$ cat src/rtl/stream_cipher_core_if.sv
// Streaming data interface of the stream cipher core: an input word channel
// and an output word channel, each with a valid/ready handshake.
// The master side produces input words and consumes output words; the core is the slave.
interface stream_cipher_core_if #(
  parameter int DATA_W = 8
);
  logic              in_valid;
  logic              in_ready;
  logic [DATA_W-1:0] in_data;
  logic              out_valid;
  logic              out_ready;
  logic [DATA_W-1:0] out_data;

  modport master (
    output in_valid, in_data, out_ready,
    input  in_ready, out_valid, out_data
  );

  modport slave (
    input  in_valid, in_data, out_ready,
    output in_ready, out_valid, out_data
  );
endinterface

$ cat src/rtl/stream_cipher_core.sv
// Keyed Galois-LFSR stream cipher. Each accepted word is XORed with the low
// DATA_W bits of the LFSR state. The LFSR then advances DATA_W steps within
// the same cycle. Encryption and decryption are the same operation.
// The core applies backpressure through in_ready and uses a registered output stage.
module stream_cipher_core #(
  parameter int                DATA_W = 8,
  parameter int                LFSR_W = 16,
  parameter logic [LFSR_W-1:0] TAPS   = 16'hB400,
  parameter int                WARMUP = 0,
  parameter int                CNT_W  = 16
) (
  input  logic              clk,
  input  logic              rst_n,
  input  logic              ena,
  input  logic              key_load,
  input  logic [LFSR_W-1:0] key_in,
  stream_cipher_core_if.slave bus,
  output logic              keyed,
  output logic [CNT_W-1:0]  word_count
);

  localparam logic [1:0] ST_UNKEYED = 2'd0;
  localparam logic [1:0] ST_WARM    = 2'd1;
  localparam logic [1:0] ST_RUN     = 2'd2;

  localparam logic [7:0] WARM_WORDS = 8'(WARMUP);

  logic [1:0]        fsm;
  logic [LFSR_W-1:0] lfsr;
  logic [LFSR_W-1:0] lfsr_next;
  logic [7:0]        warm_cnt;
  logic              accept;

  // One word advance: DATA_W Galois steps (shift right, fold TAPS in when the lsb was 1).
  function automatic logic [LFSR_W-1:0] word_advance(input logic [LFSR_W-1:0] s);
    logic [LFSR_W-1:0] v;
    logic              lsb;
    v = s;
    for (int i = 0; i < DATA_W; i++) begin
      lsb = v[0];
      v   = v >> 1;
      if (lsb) begin
        v = v ^ TAPS;
      end
    end
    return v;
  endfunction

  // The key load always wins over the input channel, and a full, stalled output stage blocks new words.
  assign bus.in_ready = ena & (fsm == ST_RUN) & ~key_load & (~bus.out_valid | bus.out_ready);
  assign accept       = bus.in_valid & bus.in_ready;

  // Next LFSR state for a word accept or a warm-up cycle.
  always_comb begin
    lfsr_next = word_advance(lfsr);
  end

  // Main sequential logic: key load, warm-up, data path, word counter and output stage.
  always_ff @(posedge clk) begin
    if (!rst_n) begin
      fsm          <= ST_UNKEYED;
      lfsr         <= '0;
      warm_cnt     <= 8'd0;
      keyed        <= 1'b0;
      word_count   <= '0;
      bus.out_valid <= 1'b0;
      bus.out_data  <= '0;
    end else if (ena) begin
      if (key_load) begin
        // An all-zero seed would lock the LFSR at zero, so substitute 1.
        if (key_in == '0) begin
          lfsr <= LFSR_W'(1);
        end else begin
          lfsr <= key_in;
        end
        word_count    <= '0;
        bus.out_valid <= 1'b0;
        bus.out_data  <= '0;
        if (WARMUP > 0) begin
          fsm      <= ST_WARM;
          warm_cnt <= WARM_WORDS;
          keyed    <= 1'b0;
        end else begin
          fsm      <= ST_RUN;
          warm_cnt <= 8'd0;
          keyed    <= 1'b1;
        end
      end else begin
        case (fsm)
          ST_WARM: begin
            lfsr     <= lfsr_next;
            warm_cnt <= warm_cnt - 8'd1;
            if (warm_cnt <= 8'd1) begin
              fsm   <= ST_RUN;
              keyed <= 1'b1;
            end else begin
              keyed <= 1'b0;
            end
          end
          ST_RUN: begin
            keyed <= 1'b1;
            if (accept) begin
              bus.out_data  <= bus.in_data ^ lfsr[DATA_W-1:0];
              bus.out_valid <= 1'b1;
              lfsr          <= lfsr_next;
              word_count    <= word_count + CNT_W'(1);
            end else if (bus.out_valid && bus.out_ready) begin
              bus.out_valid <= 1'b0;
            end else begin
              bus.out_valid <= bus.out_valid;
            end
          end
          ST_UNKEYED: begin
            keyed <= 1'b0;
          end
          default: begin
            fsm   <= ST_UNKEYED;
            keyed <= 1'b0;
          end
        endcase
      end
    end
  end

endmodule

$ cat src/flat_wrapper.sv
// flat-port wrapper written by rule: the top's interface ports become plain ports
module stream_cipher_core_flat 
#(
  parameter int                DATA_W = 8,
  parameter int                LFSR_W = 16,
  parameter logic [LFSR_W-1:0] TAPS   = 16'hB400,
  parameter int                WARMUP = 0,
  parameter int                CNT_W  = 16
)
  (clk, rst_n, ena, key_load, key_in, keyed, word_count, bus_in_valid, bus_in_data, bus_out_ready, bus_in_ready, bus_out_valid, bus_out_data);
  stream_cipher_core_if #(.DATA_W(DATA_W)) bus_i ();
  input  logic clk;
  input  logic rst_n;
  input  logic ena;
  input  logic key_load;
  input  logic [LFSR_W-1:0] key_in;
  output logic keyed;
  output logic [CNT_W-1:0] word_count;
  input wire logic [$bits(bus_i.in_valid)-1:0] bus_in_valid;
  input wire logic [$bits(bus_i.in_data)-1:0] bus_in_data;
  input wire logic [$bits(bus_i.out_ready)-1:0] bus_out_ready;
  output wire logic [$bits(bus_i.in_ready)-1:0] bus_in_ready;
  output wire logic [$bits(bus_i.out_valid)-1:0] bus_out_valid;
  output wire logic [$bits(bus_i.out_data)-1:0] bus_out_data;
  assign bus_i.in_valid = bus_in_valid;
  assign bus_i.in_data = bus_in_data;
  assign bus_i.out_ready = bus_out_ready;
  assign bus_in_ready = bus_i.in_ready;
  assign bus_out_valid = bus_i.out_valid;
  assign bus_out_data = bus_i.out_data;
  stream_cipher_core #(.DATA_W(DATA_W), .LFSR_W(LFSR_W), .TAPS(TAPS), .WARMUP(WARMUP), .CNT_W(CNT_W)) u_core (.clk(clk), .rst_n(rst_n), .ena(ena), .key_load(key_load), .key_in(key_in), .bus(bus_i), .keyed(keyed), .word_count(word_count));
endmodule
$ cat config.mk
export PLATFORM = ihp-sg13g2
export DESIGN_NAME = stream_cipher_core_flat
export DESIGN_NICKNAME = d
export VERILOG_FILES = /design/src/rtl/stream_cipher_core_if.sv /design/src/rtl/stream_cipher_core.sv /design/src/flat_wrapper.sv
export SDC_FILE = /design/constraint.sdc
export NUM_CORES = 1
export LEC_CHECK = 0
export ABC_CLOCK_PERIOD_IN_PS = 1070
export BUFFER_PORTS_ARGS = -buffer_cell sg13g2_buf_1
export CORE_UTILIZATION = 45
export CTS_CLUSTER_DIAMETER = 120
export DETAILED_ROUTE_END_ITERATION = 8
export PLACE_DENSITY = 0.74
export SLEW_MARGIN = 20
export SYNTH_ARGS = -nofsm -noshare
export SYNTH_HDL_FRONTEND = slang
export SYNTH_SLANG_ARGS = --single-unit
$ cat constraint.sdc
create_clock -name clk -period 1.07 [get_ports clk]
set_input_delay 0.0535 -clock clk [delete_from_list [all_inputs] [get_ports clk]]
set_output_delay 0.0535 -clock clk [all_outputs]
set_load 0.01 [all_outputs]
==> impl_metrics.yaml, run 1 <==
sta:
  finClkSkew_ps: 7.90
  post-route-period-util_pct: 100
  maxSlewHeadroom_pct: 92.2
  fmax_ghz: 0.932
  worstMarginPinSlew_ps: 195
  hold_viol_final: 0
  rsz0062_at_grt: "yes"
  timing.final.max_slew_violations: 0
  drv_fanout: 0
  setup_violations: 2
  setup_ws_ps: -2.81
  fin_crit_ps: 1070
worst_setup_path:
  crit_type: "reg2reg"
  worst_ep_arrival_time_ps: 1180
  cp_max_fo: 7
  rrSetupSlack_ps: -3
  crit_family: "simple AND/OR/NAND/NOR gates"
  crit_cells: 7
  startpoint_type: "flop"
  worstSetupEndpointType: "flop"
  reg2reg_to: "u_core.word_count[6]"
  r2r_start: "u_core.fsm[1]"
  crit_chain: "and2_1 > a21o_2 > buf_4 > buf_8 > nand4_1 > xor2_1 > nor2_1"
  crit_required_ps: 1180
  slowest_stage: "dfrbpq_2"
  cpPeakStageDelay_ps: 190
  r2r_cells: 7
  cp_num_buf_inv: 2
clocking:
  cts_tree: "built"
  cts.sinks: 43
  numCtsBuffers: 9
  clock_path_buffers: 2
  cts_root_buf: "buf_4"
  clk_latency_ps: 230
  htree_levels: 3
  clk_pin_slew_ps: 50
yosys:
  synth_largest_area_cell: "dfrbpq_1"
  synth_most_common_cell: "dfrbpq_1"
  synth.area.top_cells: "dfrbpq_1, xor2_1, mux2_1"
  synth_cell_types: 29
  ys_top_cells_by_count: "dfrbpq_1, xor2_1, nor2_1, o21ai_1"
  synth_top_area_share_pct: 47.2
  yosys_register_bits: 43
  dominantRegCellSynth: "dfrbpq_1"
  yosys_warnings: 1
  syn_inst: 253
  syn-cell-area_sq_mm: 0.00446
  yosysSeqAreaShare_pct: 47.2
  avgSynthCellArea_sq_um: 17.6
placed_design:
  portBuffers: 56
  dpl.cell_count: 381
  routabilityCongestion: 0.521
  dp_hpwl_um: 7080
final_layout:
  drive_gt1_share_pct: 8.02
  fillers: 528
  synthToLayoutAreaGrowth_pct: 24.5
  finish.net_count: 424
  final_cell_count_no_fill: 399
  num_antenna_cells: 0
routing:
  drc: 0
  avgViaCountPerCell: 5.16
  vias: 2060
  wl_metal4_um: 73
  routedWlPerCell_um: 21.6
  postRouteAntennaNets: 0
  top_layer: "Metal4"
  drtIter0Drc: 111
  wl_metal2_um: 4900
  routed_wl_um: 8640
  drt_first_pass_iters: 4
  wl_metal3_um: 3660
floorplan:
  die_w_um: 135
  die_y_um: 135
  start_util_pct: 47.7
  die-area_sq_mm: 0.0181
  num_tap_cells: 0
  num_io_pins: 57
  core_sq_mm: 0.00934
  rows: 25
pwr:
  ir_drop_mv: 5.58
  p_switching_w: 0.000568
  power.density_mw_per_mm2: 593
  pwr-share-clk_pct: 21.9
  power.leakage_nw: 257
  switching_share_pct: 17.2
  power.total_w: 0.00329
  combPwrFrac_pct: 9.9
  intPower_w: 0.00272
  p_seq_share_pct: 68.2
hold_path:
  min_path_type: "in2reg"
  hp-start: "bus_in_data[6]"
  hold_depth: 4
  min_to: "u_core.bus.out_data[6]"
global_route:
  antenna_found_initial: 0
  overflow: 0
  globalRouteTotalUtil_pct: 6.93
  grt_max_degree: 9
  grt_pass1_vias: 2192
  grt_pass1_wl_um: 13800
run_status:
  status: "finished with violations"
  violations: "setup timing"
job:
  cap_viol_max_count: 0
==> layout make-up <==
cell class              count  area (sq um)  area share, %
inverters                   1          5.44         0.0980
clock inverters             5          27.2          0.490
tie cells                  43           312           5.62
flip-flops and latches     43          2120           38.1
repair buffers            106           838           15.1
clock buffers              11           145           2.61
multi-input cells         190          2110           38.0
==> flip-flops by register name, indices dropped and copies added, names as in the netlist <==
signal and count:
u_core.bus.out_data 8, u_core.bus.out_valid 1, u_core.fsm 1, u_core.keyed 1
u_core.lfsr 16, u_core.word_count 16
==> power groups by stage <==
stage / registers, W / clock network, W / logic (W)
floorplan: 0.00227 / 0 / 0.000236
global placement: 0.00227 / 0 / 0.000311
detailed placement: 0.00227 / 0 / 0.000316
CTS: 0.00224 / 0.000740 / 0.000321
global route: 0.00225 / 0.000810 / 0.000363
finish: 0.00224 / 0.000721 / 0.000327
==> how the worst max path moves through the flow <==
stage                            endpoint                  from
finish               u_core.word_count[6]         u_core.fsm[1]
global route        u_core.word_count[12]  u_core.word_count[1]
CTS                 u_core.word_count[15]  u_core.word_count[1]
detailed placement   u_core.word_count[6]         u_core.fsm[1]
global placement     u_core.word_count[3]         u_core.fsm[1]
floorplan                  u_core.lfsr[3]         u_core.fsm[1]
==> per-layer routing <==
metal / track usage (%) / up-vias
Metal1: - / 1135
Metal2: 18.3 / 895
Metal3: 10.4 / 30
Metal4: 0 / 0
Metal5: 0 / -
==> logic make-up (layout without fill, tap and decap cells) <==
kind of cell              Yosys count  count (layout)  synth area share [%]
AOI/OAI and AO/OA                  36              36                  7.76
other                               1              43                 0.163
xor gates and xnor gates           41              41                  13.3
DFF                                43              43                  47.2
buffers and inverters              19             123                  5.45
muxes                              15              15                  6.14
and+or+nand+nor                    98              98                  19.9
==> through the flow <==
| stage | cell area (sq um) | worst slack [ps] | hold WS, ps | utilization (%) | setup TNS, ps |
|---|---|---|---|---|---|
| floorplan | 4770 | -1.86 | 210 | - | -7.08 |
| global placement | 5350 | 23.2 | 286 | 57.3 | 0 |
| detailed placement | 5350 | -37.4 | 286 | 57.3 | -95.0 |
| CTS | 5540 | 1.37 | 47.1 | 59.2 | 0 |
| global route | 5550 | -59.5 | 44.9 | 59.4 | -711 |
| finish | 5550 | -2.81 | 58.1 | 59.4 | -5.41 |
==> worst reg2reg max path, delay by kind of cell (launching register included) <==
kind / cells / stage delay (ps)
flip-flops: 1 / 190
AO/OA/AOI/OAI: 1 / 140
buffers and inverters: 2 / 210
XOR/XNOR: 1 / 130
AND/OR/NAND/NOR: 3 / 290
==> cell usage in the layout (no fill, tap or decap) <==
master    count
and4_1        1
buf_4        10
mux2_1       14
nand2_1      14
tiehi        43
mux2_2        1
or3_1         2
xor2_1       25
inv_1         6
and4_2        2
buf_1        97
nand3_1      10
a21oi_1       7
a21o_2        1
buf_8         3
o21ai_1      19
nor4_1        3
and2_1       15
dfrbpq_2      5
nand4_1       7
nand2_2       2
nor2_1       20
nor2b_1      12
and2_2        1
and3_1        4
xnor2_1      16
buf_2         7
dfrbpq_1     38
nor3_1        1
nand2b_1      4
a22oi_1       9
==> repair_timing <==
action,CTS,global route
resized for setup,3,2
setup buffers,0,2
pin swaps,3,4
hold buffers,0,0
endpoints found under the setup margin,9,28
No activity file was read; power rests on OpenSTA's default activity.
==> run 2: changes to the inputs <==
--- a/config.mk
+++ b/config.mk
@@ -8,6 +8,7 @@
 export ABC_CLOCK_PERIOD_IN_PS = 1070
 export BUFFER_PORTS_ARGS = -buffer_cell sg13g2_buf_1
 export CORE_UTILIZATION = 45
+export CTS_BUF_LIST = sg13g2_buf_2 sg13g2_buf_4 sg13g2_buf_8
 export CTS_CLUSTER_DIAMETER = 120
 export DETAILED_ROUTE_END_ITERATION = 8
 export PLACE_DENSITY = 0.74
==> run 2 against run 1 <==
  * Routed wire length is essentially flat
  * Combinational power is essentially flat
  * Sequential share of layout area is essentially flat
  * Highest routed layer unchanged
  * Flip-flop and latch count is the same
  * Power grew 0.42%
  * The flow still finishes with violations (setup timing)
==> impl_metrics.yaml, run 2 (synthesis results as in run 1) <==
clocking:
  cts_tree: "built"
  htree_levels: 3
  cts_root_buf: "buf_4"
  cts.sinks: 43
  clock_path_buffers: 2
  clk_pin_slew_ps: 50
  numCtsBuffers: 9
  postCtsHoldBufs: 0
  clk_latency_ps: 230
global_route:
  grt_pass1_wl_um: 13800
  grt_max_degree: 9
  overflow: 0
  antenna_found_initial: 0
  globalRouteTotalUtil_pct: 6.93
  grt_pass1_vias: 2192
routing:
  routedWlPerCell_um: 21.7
  drtIter0Drc: 116
  drt_first_pass_iters: 4
  drc: 0
  vias: 2058
  postRouteAntennaNets: 0
  routed_wl_um: 8640
  avgViaCountPerCell: 5.16
worst_setup_path:
  slowest_stage: "dfrbpq_2"
  crit_chain: "and2_1 > a21o_2 > buf_4 > buf_8 > nand4_1 > xor2_1 > nor2_1"
  crit_required_ps: 1180
  rrSetupSlack_ps: -3
  startpoint_type: "flop"
  worstSetupEndpointType: "flop"
  reg2reg_to: "u_core.word_count[6]"
  cp_max_fo: 7
  r2r_cells: 7
  cpPeakStageDelay_ps: 190
  crit_type: "reg2reg"
  r2r_start: "u_core.fsm[1]"
  cp-startpoint: "u_core.fsm[1]"
  worst_ep_arrival_time_ps: 1180
sta:
  maxSlewHeadroom_pct: 92.2
  rsz0062_at_grt: "yes"
  fmax_ghz: 0.932
  fin_crit_ps: 1070
  setup_ws_ps: -2.81
  finClkSkew_ps: 7.87
  timing.final.max_slew_violations: 0
  worstMarginPinSlew_ps: 194
  drv_fanout: 0
  post-route-period-util_pct: 100
  hold_viol_final: 0
  setup_violations: 2
floorplan:
  die_w_um: 135
  core_sq_mm: 0.00934
  start_util_pct: 47.7
  die-area_sq_mm: 0.0181
  num_tap_cells: 0
  rows: 25
  die_y_um: 135
  num_io_pins: 57
run_status:
  violations: "setup timing"
  status: "finished with violations"
hold_path:
  hold_depth: 4
  min_path_type: "in2reg"
  hp-start: "bus_in_data[6]"
  min_to: "u_core.bus.out_data[6]"
placed_design:
  dp_slack_ps: -37.4
  portBuffers: 56
  dp_hpwl_um: 7080
  routabilityCongestion: 0.521
final_layout:
  num_antenna_cells: 0
  final_common_cell: "buf_1"
  top_regs: "u_core.lfsr (16), u_core.word_count (16), u_core.bus.out_data (8)"
  synthToLayoutAreaGrowth_pct: 24.6
  final_cell_mix: "buf_1, tiehi, dfrbpq_1"
  finish.net_count: 424
  drive_gt1_share_pct: 8.52
job:
  cap_viol_max_count: 0
pwr:
  power.total_w: 0.00331
  power.leakage_nw: 257
  ir_drop_mv: 5.60
  power.density_mw_per_mm2: 595
-- run 2: cell types whose count changed in the layout (fill, tap and decap cells not counted) --
| cell | before | now |
|---|---|---|
| buf_1 | 97 | 95 |
| buf_2 | 7 | 9 |
-- run 2: layout make-up --
| class | instances | area (sq um) |
|---|---|---|
| tie cells | 43 | 312 |
| clock buffers | 11 | 149 |
| clock inverters | 5 | 27.2 |
| multi-input cells | 190 | 2110 |
| flip-flops and latches | 43 | 2120 |
| inverters | 1 | 5.44 |
| fillers | 527 | 3790 |
| repair buffers | 106 | 838 |
-- run 2: what timing repair did --
| action | in CTS | in global routing |
|---|---|---|
| setup buffers | 0 | 2 |
| pin swaps | 3 | 4 |
| endpoints found under the setup margin | 9 | 28 |
| cloned | 0 | 0 |
| resized for setup | 3 | 2 |
-- run 2: through the flow --
| stage | cells | util [%] | area [sq um] | TNS [ps] | hold slack, ps |
|---|---|---|---|---|---|
| after floorplan | 295 | - | 4770 | -7.08 | 210 |
| after global placement | 381 | 57.3 | 5350 | 0 | 286 |
| after detailed placement | 381 | 57.3 | 5350 | -95.0 | 286 |
| after CTS | 397 | 59.3 | 5540 | 0 | 46.6 |
| after global routing | 399 | 59.5 | 5560 | -707 | 44.3 |
| final | 399 | 59.5 | 5560 | -5.41 | 57.7 |
-- run 2: power breakdown --
part	switching, W	total (W)	internal [W]
logic	0.000167	0.000327	0.000160
clock network	0.000376	0.000735	0.000359
registers	0.0000244	0.00225	0.00222
-- run 2: worst max-delay path by stage --
stage               slack [ps]                    end
detailed placement         -40   u_core.word_count[6]
global placement            20   u_core.word_count[3]
finish                      -3   u_core.word_count[6]
floorplan                   -2         u_core.lfsr[3]
CTS                          1  u_core.word_count[15]
global route               -60  u_core.word_count[12]
-- run 2: metal layers --
metal | wire, um | up-vias | global-route usage, %
Metal1 | - | 1135 | -
Metal2 | 4900 | 896 | 18.3
Metal3 | 3670 | 27 | 10.4
Metal4 | 66 | 0 | 0
Metal5 | 0 | - | 0
-- run 2: critical path: cells and delay by family, from the launching register on --
kind,cells,cell delay [ps]
and+or+nand+nor,3,290
buffers and inverters,2,210
DFF,1,190
AOI/OAI and AO/OA,1,140
xor gates and xnor gates,1,130
==> run 3: changes to the inputs <==
--- a/config.mk
+++ b/config.mk
@@ -11,6 +11,7 @@
 export CTS_BUF_LIST = sg13g2_buf_2 sg13g2_buf_4 sg13g2_buf_8
 export CTS_CLUSTER_DIAMETER = 120
 export DETAILED_ROUTE_END_ITERATION = 8
+export GPL_TIMING_DRIVEN = 0
 export PLACE_DENSITY = 0.74
 export SLEW_MARGIN = 20
 export SYNTH_ARGS = -nofsm -noshare
==> run 3 against run 2 <==
  * Power increased by 0.96%
  * The flow still finishes with violations (setup timing)
  * Final cell count increased by 1.3%
  * Largest cell class unchanged
  * Highest routed layer unchanged
  * Hold slack got worse by 6.2 ps
  * Global-route usage increased by 0.45 points
  * Flip-flop and latch count unchanged
==> impl_metrics.yaml, run 3 (synthesis results as in run 1) <==
hold_path:
  min_path_type: "in2reg"
  hold_depth: 3
  min_to: "u_core.lfsr[9]"
  hp-start: "key_in[9]"
placed_design:
  dp_hpwl_um: 7010
  dp_slack_ps: -304
  placed_area_sq_mm: 0.00525
  routabilityCongestion: 0.514
  portBuffers: 54
  dpl.cell_count: 361
sta:
  hold_viol_final: 0
  fin_setup_tns_ps: -341
  fin_crit_ps: 1130
  maxSlewHeadroom_pct: 90.8
  timing.final.max_slew_violations: 0
  finClkSkew_ps: 6.16
  drv_fanout: 0
  worstMarginPinSlew_ps: 231
  post-route-period-util_pct: 105
  fmax_ghz: 0.888
  setup_violations: 15
  setup_ws_ps: -56.4
  rsz0062_at_grt: "yes"
routing:
  drc: 0
  vias: 2121
  postRouteAntennaNets: 0
  routed_wl_um: 9630
  routedWlPerCell_um: 23.8
  drt_first_pass_iters: 4
  avgViaCountPerCell: 5.25
  drtIter0Drc: 149
  wl_metal3_um: 4130
  wl_metal4_um: 231
  wl_metal2_um: 5270
final_layout:
  final_area_sq_mm: 0.00582
  top_regs: "u_core.lfsr (16), u_core.word_count (16), u_core.bus.out_data (8)"
  final_cell_mix: "buf_1, tiehi, dfrbpq_1"
  drive_gt1_share_pct: 11.9
  final_cell_count_no_fill: 404
  final_common_cell: "buf_1"
  fillers: 505
  synthToLayoutAreaGrowth_pct: 30.3
  num_antenna_cells: 0
  finish.net_count: 431
global_route:
  grt_pass1_vias: 2142
  antenna_found_initial: 0
  grt_pass1_wl_um: 14500
  grt_max_degree: 9
  overflow: 0
  use_metal2_pct: 19.4
  gr-usage-metal3_pct: 11.1
  globalRouteTotalUtil_pct: 7.38
  grt_busiest_layer: "Metal2"
  grt.metal4_usage_pct: 0.0519
worst_setup_path:
  crit_type: "reg2reg"
  cp_num_buf_inv: 4
  worst_ep_arrival_time_ps: 1240
  cpPeakStageDelay_ps: 200
  cp_max_fo: 7
  r2r_start: "u_core.fsm[1]"
  worstSetupEndpointType: "flop"
  startpoint_type: "flop"
  r2r_cells: 9
  reg2reg_to: "u_core.lfsr[7]"
  rrSetupSlack_ps: -60
  crit_required_ps: 1180
  slowest_stage: "dfrbpq_2"
  crit_chain: "and2_1 > a21o_1 > buf_8 > and2_2 > buf_16 > buf_16 > buf_8 > nand3_1 > o21ai_1"
  crit_family: "simple AND/OR/NAND/NOR gates"
pwr:
  power.total_w: 0.00334
  ir_drop_mv: 6.18
  power.density_mw_per_mm2: 574
  power.leakage_nw: 249
floorplan:
  num_io_pins: 57
  core_sq_mm: 0.00934
  rows: 25
  die_w_um: 135
  num_tap_cells: 0
  die-area_sq_mm: 0.0181
  start_util_pct: 47.7
  die_y_um: 135
clocking:
  htree_levels: 3
  cts_root_buf: "buf_4"
  clock_path_buffers: 2
  numCtsBuffers: 9
  postCtsHoldBufs: 0
  clk_pin_slew_ps: 50
  cts.sinks: 43
  cts_tree: "built"
  clk_latency_ps: 230
run_status:
  status: "finished with violations"
  violations: "setup timing"
job:
  cap_viol_max_count: 0
## run 3: worst min-delay path: stages
cell and delay [ps]:
buf_1 70, a21oi_1 80, o21ai_1 60
## run 3: metrics by stage
stage	util (%)	hold slack [ps]
global route	62.2	42.2
CTS	60.2	45.2
floorplan	-	210
global placement	55.3	278
finish	62.2	51.5
detailed placement	56.2	281
## run 3: power by group
part	internal (W)	total (W)	switching, W
logic	0.000200	0.000384	0.000184
clock network	0.000323	0.000704	0.000380
registers	0.00222	0.00225	0.0000272
## run 3: final cells by class
class                           instances  area [sq um]  area share (%)
Multi-Input combinational cell        190          2110            36.3
Timing Repair Buffer                   96           865            14.9
Clock buffer                            9           131            2.25
Inverter                                1          5.44          0.0936
Buffer                                 17           229            3.93
Clock inverter                          5          27.2           0.468
Tie cell                               43           312            5.37
Sequential cell                        43          2140            36.7
## run 3: timing repair
item / 4_1_cts / 5_1_grt
endpoints found under the setup margin: 33 / 33
pin swaps: 6 / 15
gates resized for setup: 21 / 17
setup buffers: 13 / 17
gates cloned: 0 / 0
## run 3: per-layer routing
layer / share of wire, % / up-vias
Metal1: - / 1148
Metal2: 55 / 938
Metal3: 43 / 35
Metal4: 2.4 / 0
Metal5: 0 / -
## run 3: worst max-delay path by stage
stage | startpoint | endpoint | slack (ps) | cells after the start
6_report | u_core.fsm[1] | u_core.lfsr[7] | -60 | 9
3_5_place_dp | u_core.fsm[1] | u_core.lfsr[3] | -300 | 9
3_3_place_gp | u_core.fsm[1] | u_core.lfsr[4] | -60 | 8
5_1_grt | u_core.fsm[1] | u_core.lfsr[7] | -120 | 9
4_1_cts | u_core.fsm[1] | u_core.lfsr[3] | -60 | 9
2_1_floorplan | u_core.fsm[1] | u_core.lfsr[3] | -2 | 8
